`src/rtl/fetch_queue_if.sv`:
```
// rtl/fetch_queue_if.sv - fetch-to-decode handshake carrying {instr, pc}.
interface fetch_queue_if #(
  parameter int WIDTH  = 15,
  parameter int ADDR_W = 15
);
  logic              out_valid;
  logic              out_ready;
  logic [WIDTH-1:0]  out_instr;
  logic [ADDR_W-1:0] out_pc;

  modport master (output out_valid, output out_instr, output out_pc, input out_ready);
  modport slave  (input out_valid, input out_instr, input out_pc, output out_ready);
endinterface

```
`src/rtl/fetch_queue.sv`:
```
// rtl/fetch_queue.sv - issue PC, one-deep ROM request tracker and prefetch FIFO.
// FETCH_PERF_EN adds a saturating decode-bubble counter; otherwise bubble_count is 0.
module fetch_queue #(
  parameter int                WIDTH    = 15,
  parameter int                ADDR_W   = 15,
  parameter int                DEPTH    = 4,
  parameter logic [ADDR_W-1:0] RESET_PC = ADDR_W'('o4000)
) (
  input  logic                   clock,
  input  logic                   reset,
  input  logic                   fetch_en,
  output logic [ADDR_W-1:0]      ROM_address,
  input  logic [WIDTH-1:0]       ROM_read_data,
  input  logic                   redirect,
  input  logic [ADDR_W-1:0]      redirect_pc,
  fetch_queue_if.master          dec,
  output logic [$clog2(DEPTH):0] count,
  output logic [31:0]            bubble_count
);
  localparam int PTR_W = $clog2(DEPTH);
  localparam int CNT_W = PTR_W + 1;

  logic [ADDR_W-1:0]       issue_pc_q, issue_pc_d;
  logic [ADDR_W-1:0]       inflight_pc_q, inflight_pc_d;
  logic                    inflight_q, inflight_d;
  logic [PTR_W-1:0]        wr_ptr_q, wr_ptr_d, rd_ptr_q, rd_ptr_d;
  logic [CNT_W-1:0]        count_q, count_d;
  logic [WIDTH+ADDR_W-1:0] mem_q [DEPTH];
  logic [WIDTH+ADDR_W-1:0] head;
  logic [CNT_W:0]          occ;
  logic                    push, pop, issue;

  assign push = inflight_q;
  assign pop  = dec.out_valid & dec.out_ready;
  // Credit counts the in-flight word so the ROM never returns data the FIFO cannot hold.
  assign occ   = {1'b0, count_q} + (CNT_W+1)'(inflight_q) - (CNT_W+1)'(pop);
  assign issue = fetch_en & ~redirect & (occ < (CNT_W+1)'(DEPTH));

  always_comb begin
    issue_pc_d    = issue_pc_q;
    inflight_d    = issue;
    inflight_pc_d = issue ? issue_pc_q : inflight_pc_q;
    wr_ptr_d      = wr_ptr_q;
    rd_ptr_d      = rd_ptr_q;
    count_d       = count_q;
    if (redirect) begin
      issue_pc_d = redirect_pc;
      wr_ptr_d   = '0;
      rd_ptr_d   = '0;
      count_d    = '0;
    end else begin
      if (issue) issue_pc_d = issue_pc_q + ADDR_W'(1);
      if (push)  wr_ptr_d   = wr_ptr_q + PTR_W'(1);
      if (pop)   rd_ptr_d   = rd_ptr_q + PTR_W'(1);
      count_d = count_q + CNT_W'(push) - CNT_W'(pop);
    end
  end

  always_ff @(posedge clock) begin
    if (reset) begin
      issue_pc_q    <= RESET_PC;
      inflight_q    <= 1'b0;
      inflight_pc_q <= '0;
      wr_ptr_q      <= '0;
      rd_ptr_q      <= '0;
      count_q       <= '0;
    end else begin
      issue_pc_q    <= issue_pc_d;
      inflight_q    <= inflight_d;
      inflight_pc_q <= inflight_pc_d;
      wr_ptr_q      <= wr_ptr_d;
      rd_ptr_q      <= rd_ptr_d;
      count_q       <= count_d;
      if (!redirect) assert (!(push && !pop && count_q == CNT_W'(DEPTH)));
    end
  end

  always_ff @(posedge clock) begin
    if (!reset && !redirect && push) mem_q[wr_ptr_q] <= {ROM_read_data, inflight_pc_q};
  end

  assign head          = mem_q[rd_ptr_q];
  assign dec.out_valid = (count_q != '0);
  assign dec.out_instr = dec.out_valid ? head[WIDTH+ADDR_W-1:ADDR_W] : '0;
  assign dec.out_pc    = dec.out_valid ? head[ADDR_W-1:0] : '0;
  assign ROM_address   = issue_pc_q;
  assign count         = count_q;

`ifdef FETCH_PERF_EN
  logic [31:0] bubble_q;
  always_ff @(posedge clock) begin
    if (reset) bubble_q <= '0;
    else if (dec.out_ready && !dec.out_valid && !redirect && bubble_q != '1)
      bubble_q <= bubble_q + 32'd1;
  end
  assign bubble_count = bubble_q;
`else
  assign bubble_count = '0;
`endif
endmodule

```
`src/flat_wrapper.sv`:
```
// flat-port wrapper written by rule: the top's interface ports become plain ports
module fetch_queue_flat 
#(
  parameter int                WIDTH    = 15,
  parameter int                ADDR_W   = 15,
  parameter int                DEPTH    = 4,
  parameter logic [ADDR_W-1:0] RESET_PC = ADDR_W'('o4000)
)
  (clock, reset, fetch_en, ROM_address, ROM_read_data, redirect, redirect_pc, count, bubble_count, dec_out_valid, dec_out_instr, dec_out_pc, dec_out_ready);
  fetch_queue_if #(.WIDTH(WIDTH), .ADDR_W(ADDR_W)) dec_i ();
  input  logic clock;
  input  logic reset;
  input  logic fetch_en;
  output logic [ADDR_W-1:0] ROM_address;
  input  logic [WIDTH-1:0] ROM_read_data;
  input  logic redirect;
  input  logic [ADDR_W-1:0] redirect_pc;
  output logic [$clog2(DEPTH):0] count;
  output logic [31:0] bubble_count;
  output wire logic [$bits(dec_i.out_valid)-1:0] dec_out_valid;
  output wire logic [$bits(dec_i.out_instr)-1:0] dec_out_instr;
  output wire logic [$bits(dec_i.out_pc)-1:0] dec_out_pc;
  input wire logic [$bits(dec_i.out_ready)-1:0] dec_out_ready;
  assign dec_out_valid = dec_i.out_valid;
  assign dec_out_instr = dec_i.out_instr;
  assign dec_out_pc = dec_i.out_pc;
  assign dec_i.out_ready = dec_out_ready;
  fetch_queue #(.WIDTH(WIDTH), .ADDR_W(ADDR_W), .DEPTH(DEPTH), .RESET_PC(RESET_PC)) u_core (.clock(clock), .reset(reset), .fetch_en(fetch_en), .ROM_address(ROM_address), .ROM_read_data(ROM_read_data), .redirect(redirect), .redirect_pc(redirect_pc), .dec(dec_i), .count(count), .bubble_count(bubble_count));
endmodule
```
`config.mk`:
```
export PLATFORM = ihp-sg13g2
export DESIGN_NAME = fetch_queue_flat
export DESIGN_NICKNAME = d
export VERILOG_FILES = /design/src/rtl/fetch_queue_if.sv /design/src/rtl/fetch_queue.sv /design/src/flat_wrapper.sv
export SDC_FILE = /design/constraint.sdc
export NUM_CORES = 1
export LEC_CHECK = 0
export ABC_CLOCK_PERIOD_IN_PS = 1220
export BUFFER_PORTS_ARGS = -buffer_cell sg13g2_buf_2
export CORE_ASPECT_RATIO = 2
export CORE_UTILIZATION = 25
export CTS_CLUSTER_DIAMETER = 150
export DETAILED_ROUTE_END_ITERATION = 8
export SKIP_LAST_GASP = 1
export SYNTH_ARGS = -nofsm -noshare
export SYNTH_HDL_FRONTEND = slang
export SYNTH_SLANG_ARGS = --single-unit
```
`constraint.sdc`:
```
create_clock -name clock -period 1.22 [get_ports clock]
set_input_delay 0.244 -clock clock [delete_from_list [all_inputs] [get_ports clock]]
set_output_delay 0.244 -clock clock [all_outputs]
set_load 0.005 [all_outputs]
```
==> metrics.txt, run 1 <==
Core ar.=54800 um2; worst endpoint required time=0.98 ns; Residual DRC=0; Clock Path Buffers=3; Metal2 global-route usage=0.120; Area growth syn-to-layout=36.1%; Worst Path Max Fanout=7; Hold Startpoint=redirect_pc[6]; Cell Area, Synth=13900 um2; TritonCTS clock tree=done; Tightest Pin Transition=0.247 ns; final wirelength=25400 um; Global Route Usage Sum=0.0467; vias per cell=5.27; # port buffers=83; Global Route Metal3 Usage=0.0721; Die X=202 um; Syn Area/Cell=23.8 um2; hold depth=3; xor/xnor cell area share of the yosys netlist=0.0187; reg-to-reg endpoint=u_core.inflight_pc_q[5]$_SDFFE_PP0P_; reg2reg start=u_core.count[0]$_SDFF_PP0_; status=complete, but fails checks; clock slew at reported path FFs=0.02 ns; CTS buffer count=49; Min-Delay Path Class=input port to flip-flop; largest family of logic cells by synthesized area=multiplexers; dpl cells=863; CP Launch Type=flip-flop; RSZ-0062 raised after global routing=true; DRT iter0 DRCs=188; WS Path Type=flip-flop to output pin; number of fill cells=3407; Total Power=0.0160 W; post-route setup slack=-0.0994 ns; GRT overflow=0; GR Util Metal4=0; routed wire length per instance=27.3 um; clk sink count=160; share of layout cells above drive strength 1=0.267; initial antenna violation count=0; remaining antenna violation count=0; period utilization=1.08; post-route insts no fill=931; number of buffers inserted by hold repair at cts=0; Clock Latency Late Sink=0.29 ns; Yosys reg bits=160; Ports=116; Setup violations, final=51; clock root buffer=buf_16; Pre-antenna DRT Iters=4; fin nets=968; sequential share of the synthesized area=0.562; Die Area=74500 um2; synthesized instance count=585; final core utilization=0.347; CP arrival=1.08 ns; max-fanout violation count=1; well tap count=0; TNS Setup=-3.24 ns; Slew HR=0.901; worst reg2reg setup slack=-0.08 ns; Std-Cell Rows=87; crit path capture type=output pin; Post-synth top flop=dfrbpq_1; busiest grt layer=Metal2; post-synthesis simple-gate area fraction=0.0837; post-synthesis mux area share=0.238; fmax=0.758 GHz; YS warnings=1; Reg2Reg Depth=10; Starting Density=0.255; fin. max-slew vios=0; vias=4905; distinct cell type count of the synthesized netlist=34; DP Wirelength=19500 um; maximum VDD drop=14600 uV; number of global-route vias before repair=5584; Compound-Gate Fraction of Synth Area=0.0362; Hold Fails Final Rpt=0; Final Wtd Congestion=0.524; Final Skew=0.00908 ns; die span in y=369 um; minimum clock period=1.32 ns; max-cap viol count=0; failing checks=max-fanout violations, negative setup slack; Pwr Density=841 nW/um2; Leak=2390 nW; n_diodes=0; largest net degree at the start of global routing=17; first-pass GRT wire length=39400 um; WHS Endpoint=u_core.ROM_address[6]$_SDFFE_PP0P_; H-Tree Depth=5
## worst max-delay path: stages, from the launching register on
cell	delay, ns
dfrbpq_2	0.20
buf_16	0.09
buf_16	0.08
mux4_1	0.24
and2_2	0.11
buf_2	0.08
## synth_stat cells (4+ instances only)
library cell / number / area [um2]
dfrbpq_1: 160 / 7840
nand2_2: 12 / 131
xor2_1: 7 / 102
nor3_1: 4 / 36.3
nand2_1: 27 / 196
a21oi_1: 21 / 191
mux2_1: 120 / 2180
buf_1: 49 / 356
buf_8: 12 / 283
nor4_1: 8 / 87.1
buf_2: 10 / 90.7
and2_1: 35 / 318
xnor2_1: 11 / 160
nor2_1: 13 / 94.3
nand3_1: 9 / 81.6
o21ai_1: 14 / 127
nand4_1: 5 / 54.4
a21oi_2: 10 / 145
inv_1: 9 / 49.0
mux4_1: 30 / 1140
## per-layer routing
metal / routed length (um) / vias up
Metal1: - / 2708
Metal2: 14200 / 2169
Metal3: 11000 / 28
Metal4: 215 / 0
Metal5: 0 / -
## state kept, by name, summed over array words and instances (netlist names), named ones only
name	count
u_core.rd_ptr_q	2
u_core.inflight_q	1
u_core.ROM_address	15
u_core.wr_ptr_q	2
u_core.mem_q	120
u_core.count	3
u_core.inflight_pc_q	15
## worst max-delay path by stage
stage,endpoint,startpoint,slack [ns]
2_1_floorplan,u_core.inflight_pc_q[8]$_SDFFE_PP0P_,dec_out_ready,0.07
3_3_place_gp,dec_out_instr[1],u_core.count[0]$_SDFF_PP0_,-0.05
3_5_place_dp,u_core.inflight_pc_q[0]$_SDFFE_PP0P_,dec_out_ready,-0.07
4_1_cts,dec_out_instr[14],flip-flop,-0.16
5_1_grt,dec_out_pc[12],flip-flop,-0.19
6_report,dec_out_pc[12],flip-flop,-0.1
## layout by cell type (no fill, tap or decap), types with 2 or more instances in the layout
cell / n
tiehi: 160
dfrbpq_1: 157
mux2_1: 120
buf_2: 99
buf_16: 53
buf_1: 38
tielo: 32
mux4_1: 30
and2_1: 23
nand2_1: 21
a21oi_1: 20
buf_4: 20
buf_8: 19
nand2_2: 18
o21ai_1: 14
and2_2: 12
nor2_1: 12
xnor2_1: 11
a21oi_2: 11
nand3_1: 9
inv_1: 8
xor2_1: 7
nor4_2: 6
nand4_1: 5
nor3_2: 3
and4_1: 3
nor4_1: 3
dfrbpq_2: 3
nand2b_1: 2
nor2b_2: 2
a221oi_1: 2
nor3_1: 2
## area by class of cell
cell class / count / area (um2) / area share
Sequential cell: 160 / 7840 / 0.413
Multi-Input combinational cell: 341 / 5370 / 0.283
Clock buffer: 49 / 2220 / 0.117
Timing Repair Buffer: 180 / 2090 / 0.110
Tie cell: 192 / 1390 / 0.0734
Inverter: 9 / 54.4 / 0.00287
## cells by family after synthesis
| kind of cell | after synthesis |
|---|---|
| compound gates | 48 |
| xor+xnor | 18 |
| buf+inv | 82 |
| flops | 160 |
| mux | 150 |
| other cells | 2 |
| simple gates | 125 |
## metrics by stage
step | hold WS, ns | setup WS (ns) | cell area (um2)
after detailed placement | 0.310 | -0.0720 | 16300
after floorplan | 0.299 | 0.0701 | 15300
final | 0.131 | -0.0994 | 19000
after global routing | 0.0995 | -0.193 | 19000
after global placement | 0.308 | -0.0496 | 16300
after CTS | 0.0896 | -0.157 | 18700
## power breakdown
part / internal [W] / switching, W
sequential: 0.00740 / 0.0000906
combinational: 0.000347 / 0.000273
clock: 0.00581 / 0.00205
## what timing repair did
| action | CTS | global route |
|---|---|---|
| hold endpoints to repair | 0 | 0 |
| setup buffers | 8 | 11 |
| endpoints found under the setup margin | 38 | 109 |
| pin swaps | 10 | 23 |
| resized for setup | 29 | 30 |
Power figures use the tool's default switching activity.
==> run 2, diff against run 1 <==
ABC_CLOCK_PERIOD_IN_PS = 1260   (was 1220)
CORE_UTILIZATION = 30   (was 25)
clock period = 1.26 ns   (was 1.22 ns; I/O delays follow)
==> metrics.txt, run 2 (same netlist as run 1, synthesis figures left out) <==
failing checks=max-fanout violations, negative setup slack; max FFs per register=120 (unchanged); routed wire length per instance=27.2 um (-0.22%); Leak=1840 nW (-23%); Metal2 global-route usage=0.141 (+0.0215); Metal4 wire len=157 um (-27%); clock slew at reported path FFs=0.02 ns (about the same); WS Path Type=flip-flop to output pin; Global Route Metal3 Usage=0.0805 (+0.00835); fin. max-slew vios=0 (unchanged); Worst Path Max Fanout=6 (-1); DP Worst Slack=-0.0374 ns (+0.0346 ns); clk sink count=160 (unchanged); Area growth syn-to-layout=35.1%; clock root buffer=buf_16; status=complete, but fails checks; fin nets=963 (-0.52%); Min-Delay Path Class=input port to flip-flop; H-Tree Depth=5 (unchanged); Die X=187 um (-7.2%); well tap count=0 (unchanged); CP arrival=1.07 ns (about the same); Biggest register=u_core.mem_q; share of layout cells above drive strength 1=0.242 (-0.0256); Ports=116 (unchanged); max-cap viol count=0 (unchanged); Die Area=63700 um2 (-15%); final wirelength=25200 um (-0.75%); first-pass GRT wire length=38900 um (-1.5%); design area=18800 um2 (-0.75%); most frequent cells in the layout=tiehi (160), dfrbpq_1 (157), mux2_1 (120); crit path capture type=output pin; wl on Metal2=14600 um (+2.5%); Core ar.=46000 um2 (-16%); initial antenna violation count=0 (unchanged); Setup violations, final=29 (-43%); minimum clock period=1.32 ns; RSZ-0062 raised after global routing=true; Slew HR=0.903 (+0.00176); TritonCTS clock tree=done; Pwr Density=822 nW/um2 (-2.3%); vias per cell=5.30 (+0.60%); n_diodes=0 (unchanged); period utilization=1.05; worst endpoint required time=1.01 ns (+0.03 ns); post-route setup slack=-0.0641 ns (+0.0354 ns); number of global-route vias before repair=5484 (-1.8%); CTS buffer count=49 (unchanged); die span in y=340 um (-7.9%); remaining antenna violation count=0 (unchanged); DP Area=16200 um2 (-0.37%); Starting Density=0.303 (+0.0485); busiest grt layer=Metal2; GRT overflow=0 (unchanged); Tightest Pin Transition=0.243 ns (-0.00442 ns); DR WL Metal3=10500 um (-4.5%); CP Launch Type=flip-flop; DP Wirelength=19300 um (-1.1%); max-fanout violation count=1 (unchanged); Clock Latency Late Sink=0.29 ns (about the same); Clock Path Buffers=3 (unchanged); Residual DRC=0 (unchanged); GR Util Metal4=0 (unchanged); fmax=0.755 GHz; # port buffers=83 (unchanged); Final Wtd Congestion=0.532 (+1.7%); vias=4908 (+0.061%); commonest non-fill, non-tap cell in the layout=tiehi; Final Skew=0.00922 ns (+0.000138 ns); Std-Cell Rows=80 (-8.0%); Pre-antenna DRT Iters=4 (unchanged); Hold Fails Final Rpt=0 (unchanged); Global Route Usage Sum=0.0537 (+0.00707); largest net degree at the start of global routing=17 (unchanged); DRT iter0 DRCs=164 (-13%); maximum VDD drop=16000 uV (+10%)
[run 2: final timing paths]
kind | start | endpoint | slack [ns] | cells after the start
setup / recovery | flip-flop | dec_out_pc[7] | -0.06 | 5
hold / removal | redirect_pc[6] | u_core.ROM_address[6]$_SDFFE_PP0P_ | 0.14 | 3
setup reg to reg | u_core.count[0]$_SDFF_PP0_ | u_core.ROM_address[3]$_SDFFE_PP0P_ | 0.06 | 8
hold reg to reg | u_core.mem_q[3][6]$_DFFE_PP_ | u_core.mem_q[3][6]$_DFFE_PP_ | 0.31 | 1
[run 2: what timing repair did]
item	CTS	global route
hold endpoints to repair	0	0
endpoints found under the setup margin	31	57
hold buffers	0	0
setup buffers	8	5
cloned	0	0
gates resized for setup	22	18
pin swaps	17	5
[run 2: critical path, stage by stage, from the launching register on]
cell and delay, ns:
dfrbpq_2 0.20, buf_8 0.10, buf_8 0.08, mux4_1 0.21
and2_2 0.11, buf_2 0.08
[run 2: power breakdown]
group / switching [W] / internal [W]
clock: 0.00201 / 0.00562
sequential: 0.0000892 / 0.00716
combinational: 0.000262 / 0.000332
[run 2: per-layer routing]
| metal | share of wire | vias up |
|---|---|---|
| Metal5 | 0 | - |
| Metal4 | 0.0062 | 0 |
| Metal3 | 0.41 | 34 |
| Metal2 | 0.58 | 2174 |
| Metal1 | - | 2700 |
[run 2: area by class of cell]
cell class	instances	area, um2
Clock buffer	49	2220
Fill cell	2744	27200
Inverter	9	50.8
Multi-Input combinational cell	341	5270
Sequential cell	160	7840
Tie cell	192	1390
Timing Repair Buffer	175	2060
[run 2: per-stage QoR]
stage          total power, W  setup TNS, ns  instances   util  hold WS [ns]
5_1_grt                0.0159          -3.62        926  0.409         0.128
3_3_place_gp          0.00786         -0.390        864  0.352         0.308
6_report               0.0155          -1.11        926  0.409         0.144
4_1_cts                0.0156          -2.61        921  0.407         0.115
3_5_place_dp          0.00787         -0.789        864  0.352         0.310
2_1_floorplan         0.00769              0        775      -         0.299
==> run 3, diff against run 2 <==
CORE_UTILIZATION = 40   (was 30)
==> metrics.txt, run 3 (same netlist as run 1, synthesis figures left out) <==
Residual DRC=0 (unchanged); GRT overflow=0 (unchanged); max FFs per register=120 (unchanged); well tap count=0 (unchanged); minimum clock period=1.44 ns (+0.113 ns); fmax=0.696 GHz (-7.9%); Tightest Pin Transition=0.229 ns (-0.0138 ns); vias per cell=5.27 (-0.65%); TNS Setup=-4.31 ns (-3.20 ns); Pre-antenna DRT Iters=4 (unchanged); max-fanout violation count=1 (unchanged); CTS buffer count=49 (unchanged); FF/Latch Area=7850 um2 (about the same); die span in y=299 um (-12%); CP arrival=1.18 ns (+0.11 ns); number of buffers inserted by hold repair at cts=0 (unchanged); Clock Path Buffers=3 (unchanged); number of global-route vias before repair=5432 (-0.95%); Biggest register=u_core.mem_q; Hold Fails Final Rpt=0 (unchanged); # port buffers=83 (unchanged); Min-Delay Path Class=input port to flip-flop; routed wire length per instance=25.8 um (-5.2%); Die X=167 um (-11%); Final Skew=0.00506 ns (-0.00416 ns); worst hold slack=0.0556 ns (-0.0889 ns); final wirelength=23800 um (-5.8%); clock root buffer=buf_8; largest net degree at the start of global routing=17 (unchanged); maximum VDD drop=14300 uV (-11%); post-route setup slack=-0.177 ns (-0.113 ns); clock slew at reported path FFs=0.03 ns (about the same); CP Launch Type=flip-flop; fin. max-slew vios=0 (unchanged); period utilization=1.14 (+0.0895); Worst Path Max Fanout=6 (unchanged); RSZ-0062 raised after global routing=true; number of fill cells=1828 (-33%); Die Area=49900 um2 (-22%); clk sink count=160 (unchanged); Global Route Usage Sum=0.0655 (+0.0118); first-pass GRT wire length=37000 um (-4.8%); most frequent cells in the layout=tiehi (160), dfrbpq_1 (155), mux2_1 (120); Slew HR=0.909 (+0.00549); Clock Latency Late Sink=0.37 ns (+0.08 ns); WS Path Type=flip-flop to output pin; Final Wtd Congestion=0.556 (+4.4%); area used by multi-input combinational logic=5390 um2 (+2.3%); status=complete, but fails checks; Ports=116 (unchanged); TritonCTS clock tree=done; Core ar.=34300 um2 (-25%); initial antenna violation count=0 (unchanged); DRT iter0 DRCs=146 (-11%); H-Tree Depth=5 (unchanged); crit path capture type=output pin; Leak=1140 nW (-38%); remaining antenna violation count=0 (unchanged); commonest non-fill, non-tap cell in the layout=tiehi; Pwr Density=731 nW/um2 (-11%); Setup violations, final=36 (+24%); vias=4850 (-1.2%); worst endpoint required time=1.01 ns (about the same); Area growth syn-to-layout=30.2%; fin nets=958 (-0.52%); failing checks=max-fanout violations, negative setup slack; Std-Cell Rows=69 (-14%); DP Worst Slack=-0.0312 ns (+0.00620 ns); max-cap viol count=0 (unchanged); share of layout cells above drive strength 1=0.260 (+0.0176); DP Wirelength=18000 um (-6.9%); Starting Density=0.406 (+0.103); n_diodes=0 (unchanged)
run 3: changes by cell type in the layout (fill, tap and decap cells not counted), moves of 2 or more:
cell / change
buf_16: -36
buf_2: -2
and2_2: -3
dfrbpq_1: -2
nor4_2: +7
buf_8: +38
dfrbpq_2: +2
nor4_1: -7
nand2_2: +10
buf_4: -3
and2_1: +3
buf_1: -2
nand2_1: -10
run 3: area by class of cell:
| cell class | count | share of cell area |
|---|---|---|
| Sequential cell | 160 | 0.432 |
| Timing Repair Buffer | 170 | 0.108 |
| Tie cell | 192 | 0.0768 |
| Multi-Input combinational cell | 341 | 0.297 |
| Clock buffer | 49 | 0.0829 |
| Inverter | 9 | 0.00280 |
run 3: path summary, 6_finish.rpt:
path	from	endpoint	slack, ns	cells after the start
worst max-delay path	flip-flop	dec_out_pc[9]	-0.18	4
worst min-delay path	redirect_pc[6]	u_core.ROM_address[6]$_SDFFE_PP0P_	0.06	3
worst max register to register	u_core.count[0]$_SDFF_PP0_	u_core.inflight_pc_q[14]$_SDFFE_PP0P_	-0.01	9
worst min register to register	u_core.mem_q[1][8]$_DFFE_PP_	u_core.mem_q[1][8]$_DFFE_PP_	0.31	1
run 3: worst max-delay path, stage by stage (launching register included):
cell and delay (ns):
dfrbpq_2 0.27, buf_8 0.14, mux4_1 0.24, and2_1 0.09, buf_2 0.08
run 3: per-stage QoR:
step | area, um2 | total power (W) | util | instances
after floorplan | 15300 | 0.00769 | - | 775
after global placement | 16100 | 0.00785 | 0.470 | 861
after detailed placement | 16100 | 0.00786 | 0.470 | 861
after CTS | 17900 | 0.0133 | 0.521 | 916
after global routing | 18200 | 0.0137 | 0.529 | 921
final | 18200 | 0.0133 | 0.529 | 921
run 3: layer usage:
metal,vias to the layer above,GRT usage,share of wire,wire length [um]
Metal2,2127,0.174,0.56,13300
Metal4,0,0,0.013,320
Metal1,2699,-,-,-
Metal5,-,0,0,0
Metal3,24,0.0970,0.43,10100
run 3: where the power goes:
part           switching [W]  internal (W)
Combinational       0.000260      0.000339
Clock                0.00166       0.00376
Sequential         0.0000886       0.00716
Total                0.00201        0.0113
run 3: timing repair:
action,CTS,global route
setup buffers,6,5
setup endpoints to repair,31,61
endpoints found under the hold margin,0,0
pin swaps,7,16
gates resized for setup,25,38
